<file path="config.mk">
export PLATFORM = ihp-sg13g2
export DESIGN_NAME = down_timer
export DESIGN_NICKNAME = d
export VERILOG_FILES = /design/src/rtl/down_timer.sv
export SDC_FILE = /design/constraint.sdc
export NUM_CORES = 1
export LEC_CHECK = 0
export ABC_AREA = 1
export BUFFER_PORTS_ARGS = -buffer_cell sg13g2_buf_2
export CAP_MARGIN = 20
export CORE_UTILIZATION = 60
export CTS_CLUSTER_SIZE = 5
export DETAILED_ROUTE_END_ITERATION = 7
export PLACE_DENSITY = 0.84
export SYNTH_ARGS = -nofsm -noshare
export SYNTH_HDL_FRONTEND = slang
export SYNTH_SLANG_ARGS = --single-unit
</file>
<file path="constraint.sdc">
create_clock -name clk -period 2.1 [get_ports clk]
set_input_delay 0.21 -clock clk [delete_from_list [all_inputs] [get_ports clk]]
set_output_delay 0.21 -clock clk [all_outputs]
set_load 0.02 [all_outputs]
</file>
<file path="src/rtl/down_timer.sv">
// down_timer: loadable down-counter with optional auto-reload.
// A load of N starts a count in RUN; each enabled edge decrements out.
// Reaching the terminal count produces a one-cycle registered tc pulse and
// either parks in DONE with out=0 or restarts from the stored reload value.
// A load of zero goes straight to DONE with a tc pulse.
module down_timer #(
  parameter int WIDTH = 16
) (
  input  logic             clk,
  input  logic             rst,          // asynchronous, active-low
  input  logic             clr,
  input  logic             load,
  input  logic [WIDTH-1:0] load_val,
  input  logic             en,
  input  logic             auto_reload,
  output logic [WIDTH-1:0] out,
  output logic             busy,
  output logic             done,
  output logic             tc
);

  typedef enum logic [1:0] {
    IDLE = 2'd0,
    RUN  = 2'd1,
    DONE = 2'd2
  } state_t;

  state_t           state_reg;
  logic [WIDTH-1:0] count_reg;
  logic [WIDTH-1:0] reload_reg;
  logic             tc_reg;

  // True on the enabled edge where the count is about to expire.
  logic             at_terminal;
  assign at_terminal = (count_reg == WIDTH'(1));

  // State, count, reload value and tc pulse; priority is clr, load, count.
  always_ff @(posedge clk or negedge rst) begin
    if (!rst) begin
      state_reg  <= IDLE;
      count_reg  <= '0;
      reload_reg <= '0;
      tc_reg     <= 1'b0;
    end else if (clr) begin
      // Clear keeps the reload value; only the running count is dropped.
      state_reg <= IDLE;
      count_reg <= '0;
      tc_reg    <= 1'b0;
    end else if (load) begin
      count_reg  <= load_val;
      reload_reg <= load_val;
      if (load_val != '0) begin
        state_reg <= RUN;
        tc_reg    <= 1'b0;
      end else begin
        // A zero load is an immediate terminal event.
        state_reg <= DONE;
        tc_reg    <= 1'b1;
      end
    end else if ((state_reg == RUN) && en) begin
      if (at_terminal) begin
        tc_reg <= 1'b1;
        if (auto_reload) begin
          // Jump straight to the reload value so out never shows zero.
          count_reg <= reload_reg;
        end else begin
          count_reg <= '0;
          state_reg <= DONE;
        end
      end else begin
        // In RUN the count is always >= 1, so this cannot wrap.
        count_reg <= count_reg - WIDTH'(1);
        tc_reg    <= 1'b0;
      end
    end else begin
      // Paused in RUN, or sitting in IDLE/DONE: hold everything but tc.
      tc_reg <= 1'b0;
    end
  end

  // Status flags decoded straight from the state register.
  assign busy = (state_reg == RUN);
  assign done = (state_reg == DONE);
  assign out  = count_reg;
  assign tc   = tc_reg;

endmodule

</file>
==> flow_metrics.env, run 1 <==
export IMPL_intPower_uw=1230
export IMPL_cp_max_fo=7
export IMPL_numPortBuffers=40
export IMPL_hpwlAfterDp_um=5990
export IMPL_cts_buffers=9
export IMPL_final_nets=345
export IMPL_crit_path_end_kind="flop"
export IMPL_dieArea_sq_um=12600
export IMPL_synth_top_area_share_pct=47.8
export IMPL_period_share_pct=68.5
export IMPL_slew_headroom_pct=85.9
export IMPL_share_comb_of_total_power_pct=14.4
export IMPL_whs_ns=0.181
export IMPL_clk_latency_ns=0.22
export IMPL_gr_total_overflow=0
export IMPL_wire_per_inst_um=22.9
export IMPL_outcome="finished clean"
export IMPL_cts_tree="done"
export IMPL_worst_slack_ns=0.661
export IMPL_htree_levels=3
export IMPL_fillers=295
export IMPL_cts_root_buffer="buf_4"
export IMPL_sequentialPowerShare_pct=64.8
export IMPL_drv_fanout=0
export IMPL_antenna_found_initial=0
export IMPL_metal2_length_um=4080
export IMPL_core_sq_um=5810
export IMPL_final_hold_viol_count=0
export IMPL_finalSetupViolations=0
export IMPL_grt_start_max_net_pins=9
export IMPL_final_max_slew_viol_count=0
export IMPL_worstMarginPinSlew_ns=0.355
export IMPL_drc_errors=0
export IMPL_p_sw_uw=334
export IMPL_ys_ff_latch=35
export IMPL_swShare_pct=21.4
export IMPL_p_leak_uw=0.123
export IMPL_syn_cell_area_sq_um=3590
export IMPL_netlist_top_cells_count="63 x nand2_1, 35 x dfrbpq_1, 35 x inv_1"
export IMPL_wl_metal4_um=316
export IMPL_cp_arrival_ns=1.55
export IMPL_fmax_ghz=0.695
export IMPL_startpoint_type="flop"
export IMPL_grtUsageTotal_pct=8.61
export IMPL_syn_to_final_growth_pct=15.6
export IMPL_crit_type="reg2reg"
export IMPL_post_cts_setup_buffers=0
export IMPL_clk_pin_slew_ns=0.04
export IMPL_synth_area_top_cells="dfrbpq_1 48%, nand2_1 13%, o21ai_1 8.6%, nor2_1 5.5%, inv_1 5.3%"
export IMPL_row_count=20
export IMPL_grt_pass1_vias=1945
export IMPL_ys_types=24
export IMPL_ys_flop_type="dfrbpq_1"
export IMPL_clock_tree_buffer_depth=2
export IMPL_die_y_um=112
export IMPL_wl_um=7480
export IMPL_ant_nets=0
export IMPL_cap_violations=0
export IMPL_die_x_um=112
export IMPL_wl_metal3_um=3060
export IMPL_initial_core_util_pct=61.8
export IMPL_via_count=1977
export IMPL_holdCritPathClass="in2reg"
export IMPL_antenna_cells=0
export IMPL_cts_sinks=35
export IMPL_synth_warnings=1
export IMPL_drive_gt1_share_pct=17.8
export IMPL_ctsResizeCount=0
export IMPL_grt_pass1_wl_um=12000
export IMPL_fin_util_pct=71.4
export IMPL_fin_tns_setup_ns=0
export IMPL_first_iter_violations=123
export IMPL_clock_power_share_pct=20.8
export IMPL_synth_avg_cell_area_sq_um=13.5
export IMPL_skew_ns=0.00743
export IMPL_first_pass_iters=4
export IMPL_dp_slack_ns=0.664
export IMPL_ys_seq_area_share_pct=47.8
export IMPL_syn_inst=265
export IMPL_io_pins=41
export IMPL_n_tap_cell=0
export IMPL_ir_worst_vdd_v=0.00282
export IMPL_synth_nets=287
export IMPL_pwr_density_cell_nw_per_um2=378
export IMPL_synth_most_common_cell="nand2_1"
export IMPL_place_congestion=0.457
export IMPL_routed_via_density=6.06
export IMPL_cts_hold_buffers=0
export IMPL_required_ns=2.21
export IMPL_rsz0062_at_grt="false"
export IMPL_yosysTopAreaCell="dfrbpq_1"
export IMPL_post_route_min_period_ns=1.44
-- worst paths after layout --
kind / start / endpoint / slack (ns) / cells after the start
setup / recovery: out[6]$_DFFE_PN0P_ / out[11]$_DFFE_PN0P_ / 0.66 / 9
setup reg to reg: out[6]$_DFFE_PN0P_ / out[11]$_DFFE_PN0P_ / 0.66 / 9
hold / removal: load_val[0] / reload_reg[0]$_DFFE_PN0P_ / 0.18 / 3
min in group asynchronous: rst / reload_reg[14]$_DFFE_PN0P_ / 0.22 / 1
max in group asynchronous: rst / out[5]$_DFFE_PN0P_ / 1.25 / 4
hold reg to reg: reload_reg[0]$_DFFE_PN0P_ / reload_reg[0]$_DFFE_PN0P_ / 0.31 / 2
-- cell type report --
type | instances | area, sq um | share of cell area, %
clock buffers | 9 | 131 | 3.15
clock inverters | 5 | 27.2 | 0.656
inverters | 35 | 191 | 4.59
multi-input cells | 187 | 1610 | 38.9
flip-flops and latches | 35 | 1710 | 41.3
repair buffers | 55 | 472 | 11.4
-- cells by family after synthesis --
logic type                Yosys count  synth area share (%)
DFF                                35                  47.8
and+or+nand+nor                   132                  29.8
AOI/OAI and AO/OA                  50                  12.9
muxes                               2                  1.01
xor gates and xnor gates            3                  1.21
buffers and inverters              43                  7.23
-- worst max-delay path: stages, from the launching register on --
cell and delay, ns:
dfrbpq_1 0.23, nor2_1 0.09, nand2_1 0.16, nor2_1 0.13
nand3_1 0.34, o21ai_1 0.17, nand2_1 0.07, nand2_1 0.05
nand2_1 0.05, nand2_1 0.04
-- placed cells by master (no fill, tap or decap), types with 11 or more instances in the layout --
master | netlist | final
o21ai_1 | 34 | 34
buf_1 | 5 | 15
dfrbpq_1 | 35 | 35
nand2_1 | 63 | 63
nor2_1 | 27 | 27
nand3_1 | 11 | 11
buf_2 | 2 | 40
a21oi_1 | 11 | 11
inv_1 | 35 | 40
-- layer usage --
layer	vias to the layer above	share of wire (%)	global-route usage (%)
Metal2	896	55	23.1
Metal3	80	41	12.6
Metal5	-	0.32	0
Metal4	4	4.2	0.154
Metal1	997	-	-
-- power groups by stage --
stage	Clock (uW)	Combinational (uW)	Sequential (uW)
3_3_place_gp	0	218	1020
5_1_grt	354	253	1020
3_5_place_dp	0	223	1030
6_report	326	225	1020
2_1_floorplan	0	124	1030
4_1_cts	328	225	1020
-- metrics by stage --
stage / area, sq um / power [uW] / cells
after floorplan: 3590 / 1160 / 265
after global placement: 3990 / 1240 / 312
after global routing: 4150 / 1630 / 326
after CTS: 4150 / 1570 / 326
after detailed placement: 3990 / 1250 / 312
final: 4150 / 1570 / 326
No activity file was read; power rests on OpenSTA's default activity.
==> run 2, diff against run 1 <==
--- a/config.mk
+++ b/config.mk
@@ -8,10 +8,10 @@
 export ABC_AREA = 1
 export BUFFER_PORTS_ARGS = -buffer_cell sg13g2_buf_2
 export CAP_MARGIN = 20
-export CORE_UTILIZATION = 60
+export CORE_UTILIZATION = 50
 export CTS_CLUSTER_SIZE = 5
 export DETAILED_ROUTE_END_ITERATION = 7
-export PLACE_DENSITY = 0.84
+export PLACE_DENSITY = 0.74
 export SYNTH_ARGS = -nofsm -noshare
 export SYNTH_HDL_FRONTEND = slang
 export SYNTH_SLANG_ARGS = --single-unit
==> constraint.sdc (replaced) <==
create_clock -name clk -period 1.2 [get_ports clk]
set_input_delay 0.12 -clock clk [delete_from_list [all_inputs] [get_ports clk]]
set_output_delay 0.12 -clock clk [all_outputs]
set_load 0.02 [all_outputs]
==> run 2 against run 1 <==
Critical path depth up 2. Final area up 10%. Global-route usage down 0.35 points. Setup slack worse by 0.66 ns. Maximum frequency up 20%. Sequential cell count unchanged. Critical endpoint unchanged. Largest power group unchanged.
==> flow_metrics.env, run 2 (synthesized netlist as in run 1, its figures left out) <==
export IMPL_cp_arrival_ns=1.31
export IMPL_cts_tree="done"
export IMPL_place_congestion=0.472
export IMPL_drc_errors=0
export IMPL_antenna_cells=0
export IMPL_cp_max_fo=4
export IMPL_drive_gt1_share_pct=27.8
export IMPL_worst_slack_ns=0.000860
export IMPL_die_x_um=120
export IMPL_syn_to_final_growth_pct=27.6
export IMPL_required_ns=1.31
export IMPL_clk_latency_ns=0.22
export IMPL_cts_sinks=35
export IMPL_pwr_density_cell_nw_per_um2=619
export IMPL_routed_via_density=5.74
export IMPL_numPortBuffers=40
export IMPL_mostFrequentLayoutCells="53 x nand2_1, 48 x buf_2, 48 x buf_1, 34 x inv_1, 34 x o21ai_1"
export IMPL_antenna_found_initial=0
export IMPL_dieArea_sq_um=14300
export IMPL_period_share_pct=99.9
export IMPL_htree_levels=3
export IMPL_wire_per_inst_um=23.0
export IMPL_slew_headroom_pct=89.1
export IMPL_cts_buffers=9
export IMPL_fin_util_pct=65.5
export IMPL_grt_pass1_wl_um=12900
export IMPL_cts_hold_buffers=0
export IMPL_io_pins=41
export IMPL_clock_tree_buffer_depth=2
export IMPL_fillers=382
export IMPL_wl_um=8430
export IMPL_crit_type="reg2reg"
export IMPL_via_count=2105
export IMPL_fmax_ghz=0.834
export IMPL_gr_total_overflow=0
export IMPL_outcome="finished clean"
export IMPL_grtUsageTotal_pct=8.26
export IMPL_worstHoldStart="load_val[0]"
export IMPL_ir_worst_vdd_v=0.00657
export IMPL_finalSetupViolations=0
export IMPL_hpwlAfterDp_um=6600
export IMPL_first_iter_violations=112
export IMPL_first_pass_iters=4
export IMPL_final_hold_viol_count=0
export IMPL_p_total_uw=2830
export IMPL_crit_start="out[2]$_DFFE_PN0P_"
export IMPL_startpoint_type="flop"
export IMPL_timing_rr_start="out[2]$_DFFE_PN0P_"
export IMPL_p_leak_uw=0.171
export IMPL_n_tap_cell=0
export IMPL_holdCritPathClass="in2reg"
export IMPL_cts_root_buffer="buf_4"
export IMPL_rsz0062_at_grt="true"
export IMPL_final_max_slew_viol_count=0
export IMPL_row_count=22
export IMPL_grt_pass1_vias=2089
export IMPL_post_route_min_period_ns=1.20
export IMPL_final_nets=386
export IMPL_final_common_cell="nand2_1"
export IMPL_cap_violations=0
export IMPL_skew_ns=0.00403
export IMPL_drv_fanout=0
export IMPL_core_sq_um=6990
export IMPL_crit_path_end_kind="flop"
export IMPL_worstMarginPinSlew_ns=0.272
export IMPL_die_y_um=120
export IMPL_grt_start_max_net_pins=9
export IMPL_ant_nets=0
export IMPL_initial_core_util_pct=51.4
export IMPL_clk_pin_slew_ns=0.04
export IMPL_dp_slack_ns=-0.0421
-- run 2: final timing paths --
check / cells after the start / slack, ns / end
setup / recovery: 11 / 0.0009 / out[11]$_DFFE_PN0P_
hold / removal: 3 / 0.09 / reload_reg[0]$_DFFE_PN0P_
setup reg to reg: 11 / 0.0009 / out[11]$_DFFE_PN0P_
hold reg to reg: 2 / 0.31 / reload_reg[0]$_DFFE_PN0P_
max in group asynchronous: 2 / 0.72 / out[14]$_DFFE_PN0P_
min in group asynchronous: 1 / 0.14 / reload_reg[15]$_DFFE_PN0P_
-- run 2: metrics by stage --
step	std cells	setup TNS, ns	hold WS, ns	area, sq um
2_1_floorplan	265	0	0.217	3590
3_5_place_dp	339	-0.0421	0.297	4190
4_1_cts	357	-0.00616	0.0771	4390
5_1_grt	367	-0.869	0.0600	4580
6_report	367	0	0.0896	4580
3_3_place_gp	339	0	0.297	4190
-- run 2: layout make-up --
| class | instances | area, sq um | share of cell area [%] |
|---|---|---|---|
| clock buffers | 9 | 131 | 2.85 |
| clock inverters | 5 | 27.2 | 0.595 |
| inverters | 35 | 201 | 4.40 |
| multi-input cells | 187 | 1710 | 37.3 |
| flip-flops and latches | 35 | 1730 | 37.7 |
| repair buffers | 96 | 784 | 17.1 |
-- run 2: timing repair --
action | 4_1_cts | 5_1_grt
pin swaps | 3 | 22
setup buffers | 4 | 10
setup endpoints to repair | 2 | 17
resized for setup | 4 | 36
-- run 2: critical path, stage by stage, from the launching register on --
cell and delay, ns:
dfrbpq_2 0.21, nor2_2 0.05, nand3_1 0.13, nor2_2 0.10, nand3_1 0.13, buf_2 0.12, buf_1 0.07, o21ai_1 0.09
nand2_1 0.07, nand2_2 0.04, nand2_2 0.05, nand2_1 0.03
-- run 2: where the power goes --
group	switching [uW]	internal, uW	total, uW
Combinational	299	197	496
Clock	282	287	569
Sequential	43.9	1720	1770
Total	625	2210	2830
-- run 2: layer usage --
metal	vias up	track usage, %	routed length [um]
Metal4	2	0	477
Metal3	75	13.4	3580
Metal2	946	20.4	4340
Metal1	1082	-	-
Metal5	-	0	31
